$ cat src/rtl/tc_responder_pkg.sv
// Shared definitions for the timer/counter responder: FSM encodings,
// register offsets, mode codes and the packed CTRL layout.
package tc_responder_pkg;

  typedef enum logic [1:0] {
    ST_IDLE = 2'd0,
    ST_LOAD = 2'd1,
    ST_CNT  = 2'd2,
    ST_INT  = 2'd3
  } tc_state_e;

  localparam logic [1:0] OFF_CTRL   = 2'b00;
  localparam logic [1:0] OFF_PRESET = 2'b01;
  localparam logic [1:0] OFF_COUNT  = 2'b10;
  localparam logic [1:0] OFF_NONE   = 2'b11;

  localparam logic [1:0] MODE_ONESHOT = 2'b00;
  localparam logic [1:0] MODE_RELOAD  = 2'b01;

  // Bit order matches the software view: IM at bit 3, Mode at 2:1, Enable at 0.
  typedef struct packed {
    logic       im;
    logic [1:0] mode;
    logic       enable;
  } tc_ctrl_t;

  function automatic logic [31:0] ctrl_word(input tc_ctrl_t c);
    return {28'd0, c};
  endfunction

endpackage

$ cat src/rtl/tc_responder.sv
// Memory-mapped down-counter that raises an interrupt on expiry, with
// one-shot and auto-reload modes and a maskable IRQ output.
module tc_responder
  import tc_responder_pkg::*;
(
  input  logic        clk,
  input  logic        reset,
  input  logic [31:2] Addr,
  input  logic        WE,
  input  logic [31:0] Din,
  output logic [31:0] Dout,
  output logic        IRQ
);

  tc_state_e   state, state_next;
  tc_ctrl_t    ctrl, ctrl_next;
  logic [31:0] preset, preset_next;
  logic [31:0] count, count_next;
  logic        irq_flag, irq_flag_next;

  logic [1:0]  reg_sel;
  logic        wr_ctrl;
  logic        wr_preset;
  logic        unused_addr;

  assign reg_sel     = Addr[3:2];
  assign wr_ctrl     = WE && (reg_sel == OFF_CTRL);
  assign wr_preset   = WE && (reg_sel == OFF_PRESET);
  assign unused_addr = ^Addr[31:4];

  always_ff @(posedge clk) begin
    if (reset) begin
      state    <= ST_IDLE;
      ctrl     <= '0;
      preset   <= '0;
      count    <= '0;
      irq_flag <= 1'b0;
    end else begin
      state    <= state_next;
      ctrl     <= ctrl_next;
      preset   <= preset_next;
      count    <= count_next;
      irq_flag <= irq_flag_next;
    end
  end

  always_comb begin
    state_next    = state;
    ctrl_next     = ctrl;
    preset_next   = preset;
    count_next    = count;
    irq_flag_next = irq_flag;

    unique case (state)
      ST_IDLE: begin
        if (ctrl.enable) state_next = ST_LOAD;
      end
      ST_LOAD: begin
        count_next = preset;
        state_next = ST_CNT;
      end
      ST_CNT: begin
        // PRESET of 0 lands here with COUNT=0 and expires like PRESET=1.
        if (!ctrl.enable) begin
          state_next = ST_IDLE;
        end else if (count > 32'd1) begin
          count_next = count - 32'd1;
        end else begin
          count_next    = '0;
          irq_flag_next = 1'b1;
          state_next    = ST_INT;
        end
      end
      ST_INT: begin
        state_next = ST_IDLE;
        if (ctrl.mode == MODE_RELOAD) irq_flag_next = 1'b0;
        else                          ctrl_next.enable = 1'b0;
      end
      default: state_next = ST_IDLE;
    endcase

    // Software writes come last so they win over the FSM's own updates.
    if (wr_ctrl) begin
      ctrl_next     = tc_ctrl_t'(Din[3:0]);
      irq_flag_next = 1'b0;
    end
    if (wr_preset) begin
      preset_next   = Din;
      irq_flag_next = 1'b0;
    end
  end

  always_comb begin
    Dout = '0;
    case (reg_sel)
      OFF_CTRL:   Dout = ctrl_word(ctrl);
      OFF_PRESET: Dout = preset;
      OFF_COUNT:  Dout = count;
      default:    Dout = '0;
    endcase
  end

  assign IRQ = ctrl.im & irq_flag;

endmodule

$ cat config.mk
export PLATFORM = asap7
export DESIGN_NAME = tc_responder
export DESIGN_NICKNAME = d
export VERILOG_FILES = /design/src/rtl/tc_responder_pkg.sv /design/src/rtl/tc_responder.sv
export SDC_FILE = /design/constraint.sdc
export NUM_CORES = 1
export LEC_CHECK = 0
export BUFFER_PORTS_ARGS = -buffer_cell BUFx4_ASAP7_75t_R
export CORE_AREA = 3 3 16.1 16.3
export CORNER = TC
export DETAILED_ROUTE_END_ITERATION = 6
export DIE_AREA = 0 0 19.1 19.3
export SETUP_SLACK_MARGIN = 50.0
export SYNTH_ARGS = -nofsm -noshare
export SYNTH_HDL_FRONTEND = slang
export SYNTH_SLANG_ARGS = --single-unit
$ cat constraint.sdc
# times in ps, capacitances in fF
create_clock -name clk -period 580 [get_ports clk]
set_clock_uncertainty 10 [all_clocks]
set_input_delay 29 -clock clk [delete_from_list [all_inputs] [get_ports clk]]
set_output_delay 29 -clock clk [all_outputs]
set_load 1 [all_outputs]
==> flow_summary_export.csv, run 1 <==
group,metric,value,unit
run_status,outcome,"completed",
power_and_ir_drop,p_int,272,uW
global_routing,grt_max_degree,40,
critical_path,r2r_start,"count[1]$_SDFFE_PP0P_",
clock_tree,cts_buffers,9,
drt,vias,5225,
sta,tns,0,ps
clock_tree,cts_resized,0,
placed_design,globalplace.congestion,0.560,
clock_tree,clock_latency,65,ps
drt,wire_per_inst,2.49,um
clock_tree,clk_path_buf_depth,2,
power_and_ir_drop,power.share.sequential,42.2,%
synthesis,synth.distinct_cells,37,
final_layout,drive_gt1_share,37.6,%
power_and_ir_drop,leakage,0.0764,uW
global_routing,grt_pass1_wl,2640,um
synthesis,synth_fp_nets,581,
critical_path,critPathMaxStageDelay,90,ps
floorplanning,fp.dieArea,369,sq um
final_layout,fin_area,77.3,sq um
drt,viasPerCell,7.62,
power_and_ir_drop,power_switching_share,28.2,%
min_path,hold_depth,3,
placed_design,io_buffers,69,
critical_path,path_buf_inv,0,
floorplanning,die_w,19.1,um
final_layout,layout.cells.non_filler,686,
final_layout,final_net_count,650,
drt,drtIter0Drc,157,
flow_run,maxCapViolations,0,
synthesis,synth_area_leaders,"DFFHQNx1 31%, NAND2x1 7.2%, OA211x2 7.2%",
clock_tree,cts.htree.levels,3,
synthesis,synthesis.instances,516,
critical_path,r2r_cells,5,
clock_tree,clk_pin_slew,24,ps
sta,tightest_slew,252,ps
min_path,hp-start,"Din[4]",
global_routing,gr-usage-all-layers,5.59,%
drt,routed_wl,1710,um
synthesis,synth_warnings,1,
critical_path,reg2reg_to,"count[26]$_SDFFE_PP0P_",
critical_path,worstPathArrival,440,ps
min_path,hp-class,"input port to flop",
synthesis,synth_common_cells,"71 x DFFHQNx1, 55 x NAND2x1, 50 x AO21x1",
placed_design,placed_cell_area,72.5,sq um
clock_tree,cts_tree,"built",
synthesis,synth_ff_type,"DFFHQNx1",
power_and_ir_drop,p_comb_share,23.5,%
floorplanning,io_pins,98,
power_and_ir_drop,p_clk_share,34.4,%
synthesis,synth_area_leader_cell,"DFFHQNx1",
floorplanning,start_util,39.4,%
clock_tree,postCtsSetupBuffers,0,
sta,fmax,2520,MHz
floorplanning,die_h,19.3,um
power_and_ir_drop,ir_drop,1.42,mV
sta,whs,7.77,ps
global_routing,grt_overflow,0,
placed_design,hpwl,1240,um
synthesis,synth_most_common_cell,"DFFHQNx1",
sta,post-route-min-period,398,ps
sta,drv_slew,0,
critical_path,crit_path_cell_trace,"AND4x1 > AND3x1 > AND5x1 > OR3x1 > AND5x1",
global_routing,grt_pass1_vias,5008,
synthesis,yosysSeqAreaShare,31.1,%
critical_path,reg2reg_slack,182,ps
critical_path,startpoint_type,"flop",
critical_path,cp-end-kind,"flop",
min_path,worstHoldEndpoint,"preset[4]$_SDFFE_PP0P_",
final_layout,area_growth,15.9,%
synthesis,yosysTopAreaCellShare,31.1,%
drt,ant_nets,0,
critical_path,cp_max_fo,15,
critical_path,cp_slowest_cell,"AND4x1",
sta,rsz0062_at_grt,"no",
placed_design,dp_cells,636,
critical_path,crit_top_cell,"AND5x1",
sta,finalSetupViolCount,0,
critical_path,critical_path_class,"flop to flop",
synthesis,ys_async_sr_fraction,0,%
sta,slew_headroom,21.1,%
synthesis,ys_ff_latch,71,
sta,fin_crit_sh,68.5,%
floorplanning,core,169,sq um
drt,first_pass_iters,4,
final_layout,fin_util,45.6,%
clock_tree,cts_hold_buf,34,
synthesis,syn-cell-area,66.7,sq um
clock_tree,cts-root-buf,"BUFx4",
final_layout,diodes,0,
power_and_ir_drop,p_sw,107,uW
power_and_ir_drop,cellPowerDensity,4900,mW/mm^2
floorplanning,placementRows,48,
critical_path,worstPathRequired,623,ps
sta,hold_viol,0,
synthesis,syn_area_per_cell,0.129,sq um
clock_tree,cts.sinks,71,
critical_path,crit_family,"simple AND/OR/NAND/NOR gates",
drt,drc,0,
-- worst reg2reg max path: cells and delay by family (launching register included) --
family	cells	stage delay, ps
AND/OR/NAND/NOR	5	292
flip-flops	1	84
-- logic make-up (layout without fill, tap and decap cells) --
| kind of cell | after synthesis | count (layout) | share of synthesized area [%] |
|---|---|---|---|
| simple gates | 167 | 167 | 24.1 |
| xor+xnor | 7 | 7 | 1.68 |
| flops | 71 | 71 | 31.1 |
| compound gates | 188 | 188 | 34.2 |
| buf+inv | 83 | 157 | 8.92 |
-- routing by layer --
| layer | track usage [%] | up-vias | wire length, um |
|---|---|---|---|
| M1 | - | 2050 | - |
| M2 | 11.4 | 2878 | 651 |
| M3 | 11.2 | 243 | 821 |
| M4 | 2.41 | 54 | 158 |
| M5 | 2.14 | 0 | 79 |
| M6 | 0 | 0 | 0 |
| M7 | 0 | - | 0 |
-- stage by stage --
| step | worst slack (ps) | power (uW) |
|---|---|---|
| after floorplan | 273 | 235 |
| after global placement | 188 | 250 |
| after detailed placement | 186 | 251 |
| after CTS | 188 | 380 |
| after global routing | 172 | 390 |
| final | 182 | 379 |
-- cell usage in the layout (no fill, tap or decap), types with 8 or more instances in the layout --
cell type	instances
DFFHQNx1	71
AOI221x1	10
AO221x1	8
NAND2x1	55
AND2x2	19
AND3x1	27
OA211x2	41
AND4x1	18
OA21x2	10
OR3x1	11
AND5x1	10
OAI22x1	32
AO21x1	50
BUFx4	78
INVx1	33
BUFx2	34
AOI21x1	16
-- registers in the layout, summed over array words and instances, names as in the netlist --
register and flops:
count 32, ctrl 4, irq_flag 1, preset 32, state 2
-- area by class of cell --
| cell class | instances | area, sq um |
|---|---|---|
| Fill cell | 886 | 92.1 |
| Multi-Input combinational cell | 362 | 40.0 |
| Sequential cell | 71 | 20.7 |
| Timing Repair Buffer | 107 | 9.93 |
| Tap cell | 96 | 2.80 |
| Clock buffer | 14 | 2.17 |
| Inverter | 34 | 1.50 |
| Clock inverter | 2 | 0.146 |
-- power groups by stage --
stage	combinational, uW	sequential (uW)	clock (uW)
floorplan	71.8	163	0
global placement	84.2	166	0
detailed placement	85.0	166	0
CTS	89.0	160	131
global route	93.0	160	137
finish	88.8	160	130
-- how the worst max path moves through the flow --
stage                                       from                endpoint  slack (ps)  cells past startpoint
after floorplan           count[24]$_SDFFE_PP0P_   irq_flag$_SDFFE_PP0P_         273                      6
after global placement     count[1]$_SDFFE_PP0P_  count[26]$_SDFFE_PP0P_         188                      5
after detailed placement   count[1]$_SDFFE_PP0P_  count[26]$_SDFFE_PP0P_         186                      5
after CTS                  count[1]$_SDFFE_PP0P_  count[26]$_SDFFE_PP0P_         188                      5
after global routing       count[1]$_SDFFE_PP0P_  count[26]$_SDFFE_PP0P_         172                      5
final                      count[1]$_SDFFE_PP0P_  count[26]$_SDFFE_PP0P_         182                      5
Note: power is estimated with default switching activity, not from simulation.
==> run 2: changes to the inputs <==
--- a/config.mk
+++ b/config.mk
@@ -5,11 +5,12 @@
 export SDC_FILE = /design/constraint.sdc
 export NUM_CORES = 1
 export LEC_CHECK = 0
+export ABC_AREA = 1
 export BUFFER_PORTS_ARGS = -buffer_cell BUFx4_ASAP7_75t_R
-export CORE_AREA = 3 3 16.1 16.3
+export CORE_AREA = 3 3 16.3 16.5
 export CORNER = TC
 export DETAILED_ROUTE_END_ITERATION = 6
-export DIE_AREA = 0 0 19.1 19.3
+export DIE_AREA = 0 0 19.3 19.5
 export SETUP_SLACK_MARGIN = 50.0
 export SYNTH_ARGS = -nofsm -noshare
 export SYNTH_HDL_FRONTEND = slang
==> constraint.sdc (replaced) <==
# times in ps, capacitances in fF
create_clock -name clk -period 390 [get_ports clk]
set_clock_uncertainty 10 [all_clocks]
set_input_delay 19.5 -clock clk [delete_from_list [all_inputs] [get_ports clk]]
set_output_delay 19.5 -clock clk [all_outputs]
set_load 1 [all_outputs]
==> run 2 against run 1 <==
Against the previous run: hold slack worse by 4.4 ps; power rose by 46%; core utilization increased by 0.24 points; via count rose by 2.5%; critical path type unchanged.
==> flow_summary_export.csv, run 2 <==
group,metric,value,unit
placed_design,io_buffers,69,
final_layout,final_cell_mix,"84 x INVx1, 81 x NAND2x1, 78 x BUFx4, 71 x DFFHQNx1, 66 x AO21x1",
final_layout,fin_util,45.9,%
sta,fmax,3130,MHz
sta,finalSetupViolCount,0,
synthesis,ys_async_sr_fraction,0,%
critical_path,cp_slowest_cell,"DFFHQNx1",
floorplanning,die_w,19.3,um
run_status,outcome,"completed",
sta,rsz0062_at_grt,"no",
global_routing,grt_pass1_vias,5086,
clock_tree,cts.htree.levels,3,
final_layout,diodes,0,
critical_path,cp-end-kind,"flop",
power_and_ir_drop,ir_drop,1.88,mV
global_routing,grt_overflow,0,
synthesis,synthesis.instances,602,
synthesis,synth_ff_type,"DFFHQNx1",
synthesis,synth_area_leaders,"DFFHQNx1 30%, NAND2x1 10%, AO21x1 8.4%",
final_layout,final_common_cell,"INVx1",
global_routing,grt_max_degree,36,
drt,vias,5358,
drt,wire_per_inst,2.17,um
floorplanning,io_pins,98,
floorplanning,start_util,39.5,%
synthesis,yosysTopAreaCellShare,30.0,%
sta,tightest_slew,230,ps
drt,ant_nets,0,
synthesis,ys_ff_latch,71,
final_layout,top_regs,"count (32), preset (32), ctrl (4)",
clock_tree,cts_buffers,9,
power_and_ir_drop,cellPowerDensity,6910,mW/mm^2
sta,tns,0,ps
clock_tree,postCtsSetupBuffers,0,
final_layout,layout.cells.non_filler,780,
drt,drc,0,
min_path,hp-class,"input port to flop",
synthesis,synth_common_cells,"84 x INVx1, 81 x NAND2x1, 71 x DFFHQNx1",
sta,post-route-min-period,319,ps
synthesis,synth_fp_nets,667,
final_layout,drive_gt1_share,28.3,%
placed_design,hpwl,1260,um
critical_path,worstPathRequired,431,ps
clock_tree,cts-root-buf,"BUFx4",
floorplanning,placementRows,49,
drt,first_pass_iters,4,
sta,slew_headroom,28.1,%
drt,viasPerCell,6.87,
critical_path,crit_top_cell,"AOI21x1",
drt,routed_wl,1690,um
synthesis,synth_warnings,1,
final_layout,fillers,916,
critical_path,cp_max_fo,24,
flow_run,maxCapViolations,0,
critical_path,critPathMaxStageDelay,72,ps
sta,hold_viol,0,
sta,whs,3.38,ps
placed_design,globalplace.congestion,0.537,
sta,drv_slew,0,
clock_tree,clock_latency,64,ps
critical_path,worstPathArrival,360,ps
global_routing,gr-usage-all-layers,5.45,%
synthesis,yosysSeqAreaShare,30.0,%
critical_path,crit_path_cell_trace,"NAND2x1 > NOR2x2 > NAND2x2 > AOI21x1 > AOI21x1 > BUFx6f > OAI21x1 > AOI21x1",
critical_path,critical_path_class,"flop to flop",
synthesis,syn-cell-area,69.1,sq um
sta,fin_crit_sh,81.8,%
clock_tree,clk_pin_slew,23,ps
synthesis,syn_area_per_cell,0.115,sq um
clock_tree,cts_tree,"built",
synthesis,synth_most_common_cell,"INVx1",
floorplanning,die_h,19.5,um
power_and_ir_drop,leakage,0.0742,uW
floorplanning,fp.dieArea,376,sq um
synthesis,synth.distinct_cells,27,
clock_tree,clk_path_buf_depth,2,
drt,drtIter0Drc,77,
floorplanning,core,175,sq um
global_routing,grt_pass1_wl,2650,um
final_layout,area_growth,16.3,%
final_layout,final_net_count,743,
critical_path,startpoint_type,"flop",
placed_design,dp_cells,740,
synthesis,synth_area_leader_cell,"DFFHQNx1",
clock_tree,cts.sinks,71,
==> run 2: changes by cell type after synthesis, sizes merged, moves of 11 or more <==
cell	delta
NAND2	+28
AO21	+12
NOR2	+53
AOI21	+18
OR4	+30
INV	+50
AND4	-22
AO22	+28
AND5	-11
OAI22	-32
AND3	-19
==> run 2: cells by family (layout without fill, tap and decap cells) <==
| family | after synthesis | in the layout | share of synthesized area, % |
|---|---|---|---|
| buf+inv | 124 | 204 | 9.73 |
| flops | 71 | 71 | 30.0 |
| xor+xnor | 16 | 16 | 3.72 |
| simple gates | 203 | 203 | 27.0 |
| compound gates | 188 | 188 | 29.6 |
==> run 2: per-stage QoR <==
stage | total power, uW | setup WS, ps | cell area [sq um]
floorplan | 388 | 94.0 | 69.1
global placement | 418 | 74.3 | 76.9
detailed placement | 420 | 72.8 | 76.9
CTS | 555 | 71.9 | 79.4
global route | 573 | 57.9 | 80.3
finish | 554 | 70.9 | 80.3
==> run 2: layout make-up <==
class                           instances  area, sq um  share of cell area, %
Inverter                               84         3.67                   4.58
Multi-Input combinational cell        407         41.6                   51.9
Sequential cell                        71         20.7                   25.8
Tap cell                               98         2.86                   3.56
Timing Repair Buffer                  105         9.89                   12.3
Clock buffer                           15         1.53                   1.91
==> run 2: worst max-delay path, delay by kind of cell, from the launching register on <==
family	cells	cell delay, ps
compound gates	4	78
simple gates	3	96
buf+inv	1	38
flops	1	72
==> run 2: metal layers <==
layer	vias up	routed length [um]	track usage, %
M7	-	0	0
M6	0	0	0
M5	0	67	1.85
M4	55	147	2.37
M3	237	809	10.7
M2	2892	665	11.6
M1	2174	-	-
==> run 2: timing repair <==
item                       CTS  global route
gates resized for setup      0             0
setup endpoints to repair    0             0
hold endpoints to repair     9            12
hold buffers                13            12
==> run 2: final timing paths <==
path,start,endpoint,slack [ps],depth (start not counted)
worst max-delay path,count[3]$_SDFFE_PP0P_,count[21]$_SDFFE_PP0P_,71,8
worst min-delay path,Din[21],preset[21]$_SDFFE_PP0P_,3,3
worst max register to register,count[3]$_SDFFE_PP0P_,count[21]$_SDFFE_PP0P_,71,8
worst min register to register,preset[31]$_SDFFE_PP0P_,count[31]$_SDFFE_PP0P_,55,2
==> run 2: power breakdown <==
part           leakage, uW  internal [uW]  switching, uW  total [uW]
sequential          0.0158            228           9.62         238
clock              0.00179           66.8           73.8         141
combinational       0.0566           77.9           98.2         176
==> run 3: changes to the inputs <==
==> constraint.sdc (replaced) <==
# times in ps, capacitances in fF
create_clock -name clk -period 290 [get_ports clk]
set_clock_uncertainty 10 [all_clocks]
set_input_delay 14.5 -clock clk [delete_from_list [all_inputs] [get_ports clk]]
set_output_delay 14.5 -clock clk [all_outputs]
set_load 1 [all_outputs]
==> run 3 against run 2 <==
Against the previous run: sequential cell count stayed put; setup slack worse by 53 ps; fmax is 17% higher; power is 51% higher; critical path type unchanged.
==> flow_summary_export.csv, run 3 (same netlist as run 2, synthesis figures left out) <==
group,metric,value,unit
final_layout,layout.cells.non_filler,873,
final_layout,final_net_count,836,
drt,drtIter0Drc,158,
placed_design,placed_cell_area,80.8,sq um
sta,fmax,3680,MHz
critical_path,critical_path_class,"flop to flop",
global_routing,gr-usage-all-layers,5.83,%
clock_tree,cts_buffers,9,
drt,viasPerCell,6.64,
flow_run,maxCapViolations,0,
final_layout,area_growth,31.9,%
sta,post-route-min-period,272,ps
critical_path,startpoint_type,"flop",
critical_path,cp_max_fo,8,
floorplanning,core,175,sq um
clock_tree,clock_latency,64,ps
placed_design,dp_cells,781,
critical_path,reg2reg_slack,18,ps
clock_tree,cts.sinks,71,
final_layout,seqCellArea,20.7,sq um
run_status,outcome,"completed",
clock_tree,cts.htree.levels,3,
drt,wl_m2,707,um
placed_design,io_buffers,69,
final_layout,final_common_cell,"BUFx3",
drt,ant_nets,0,
drt,drc,0,
final_layout,multi_input_area,42.4,sq um
final_layout,top_regs,"count (32), preset (32), ctrl (4)",
placed_design,dpl_worst_slack,9.34,ps
global_routing,grt_pass1_wl,2860,um
critical_path,worstPathArrival,314,ps
floorplanning,die_w,19.3,um
final_layout,fillers,975,
floorplanning,placementRows,49,
final_layout,fin_util,52.1,%
power_and_ir_drop,cellPowerDensity,9190,mW/mm^2
drt,wl_m3,880,um
clock_tree,cts_tree,"built",
global_routing,grt_max_degree,39,
critical_path,worstPathRequired,332,ps
drt,wl_m4,156,um
sta,hold_viol,0,
critical_path,critPathMaxStageDelay,63,ps
drt,first_pass_iters,3,
sta,rsz0062_at_grt,"yes",
power_and_ir_drop,ir_drop,2.99,mV
sta,fin_crit_sh,93.8,%
sta,slew_headroom,71.3,%
floorplanning,fp.dieArea,376,sq um
floorplanning,io_pins,98,
drt,vias,5793,
clock_tree,cts-root-buf,"BUFx4",
sta,tightest_slew,91.7,ps
final_layout,drive_gt1_share,42.1,%
clock_tree,clk_pin_slew,23,ps
final_layout,fin_area,91.1,sq um
critical_path,cp_slowest_cell,"DFFHQNx1",
global_routing,grt_overflow,0,
floorplanning,start_util,39.5,%
sta,worst_slack,18.1,ps
drt,wire_per_inst,2.08,um
global_routing,grt_pass1_vias,5528,
drt,routed_wl,1810,um
critical_path,crit_path_cell_trace,"BUFx3 > INVx2 > NAND2x1 > NOR2x1 > NAND2x1 > AOI21x1 > AOI21x1 > BUFx6f > BUFx12f > OA21x2 > NOR2x1",
power_and_ir_drop,leakage,0.0957,uW
sta,finalSetupViolCount,0,
placed_design,globalplace.congestion,0.541,
min_path,hp-class,"input port to flop",
sta,drv_slew,0,
critical_path,cp-end-kind,"flop",
clock_tree,clk_path_buf_depth,2,
final_layout,final_cell_mix,"79 x BUFx3, 71 x DFFHQNx1, 70 x NAND2x1, 66 x AO21x1, 61 x INVx1",
final_layout,diodes,0,
placed_design,hpwl,1330,um
floorplanning,die_h,19.5,um
-- run 3: metrics by stage --
stage / hold WS [ps] / power [uW] / TNS, ps
6_report: 5.05 / 837 / 0
5_1_grt: 1.69 / 865 / 0
4_1_cts: 2.06 / 828 / 0
3_5_place_dp: 40.7 / 583 / 0
3_3_place_gp: 40.4 / 581 / 0
2_1_floorplan: 15.3 / 524 / -43.9
-- run 3: metal layers --
metal | vias up | track usage (%) | share of wire (%)
M7 | - | 0 | 0
M2 | 3134 | 12.5 | 39
M5 | 0 | 1.98 | 3.8
M6 | 0 | 0 | 0
M3 | 247 | 11.6 | 49
M1 | 2360 | - | -
M4 | 52 | 2.23 | 8.6
-- run 3: cell type report --
cell class | count | share of cell area, %
Clock buffer | 14 | 2.05
Clock inverter | 1 | 0.0800
Inverter | 84 | 4.56
Multi-Input combinational cell | 407 | 46.6
Sequential cell | 71 | 22.7
Tap cell | 98 | 3.14
Timing Repair Buffer | 198 | 20.9
-- run 3: power breakdown --
group	internal, uW	switching, uW
Sequential	306	8.36
Clock	122	105
Combinational	139	156
Total	567	270
-- run 3: critical path, delay by kind of cell, from the launching register on --
| kind | cells | cell delay (ps) |
|---|---|---|
| flip-flops | 1 | 63 |
| AND/OR/NAND/NOR | 4 | 43 |
| buffers and inverters | 4 | 81 |
| AO/OA/AOI/OAI | 3 | 60 |
-- run 3: path summary, 6_finish.rpt --
path / startpoint / to / depth (start not counted)
worst max-delay path: count[0]$_SDFFE_PP0P_ / irq_flag$_SDFFE_PP0P_ / 11
worst min-delay path: Din[3] / ctrl[3]$_SDFFE_PP0P_ / 4
worst max register to register: count[0]$_SDFFE_PP0P_ / irq_flag$_SDFFE_PP0P_ / 11
worst min register to register: preset[23]$_SDFFE_PP0P_ / count[23]$_SDFFE_PP0P_ / 2
-- run 3: what timing repair did --
item,in CTS,in global routing
gates resized for setup,39,38
hold buffers,37,2
gates cloned,2,0
pin swaps,20,20
hold endpoints to repair,37,2
setup buffers,14,22
endpoints found under the setup margin,53,64
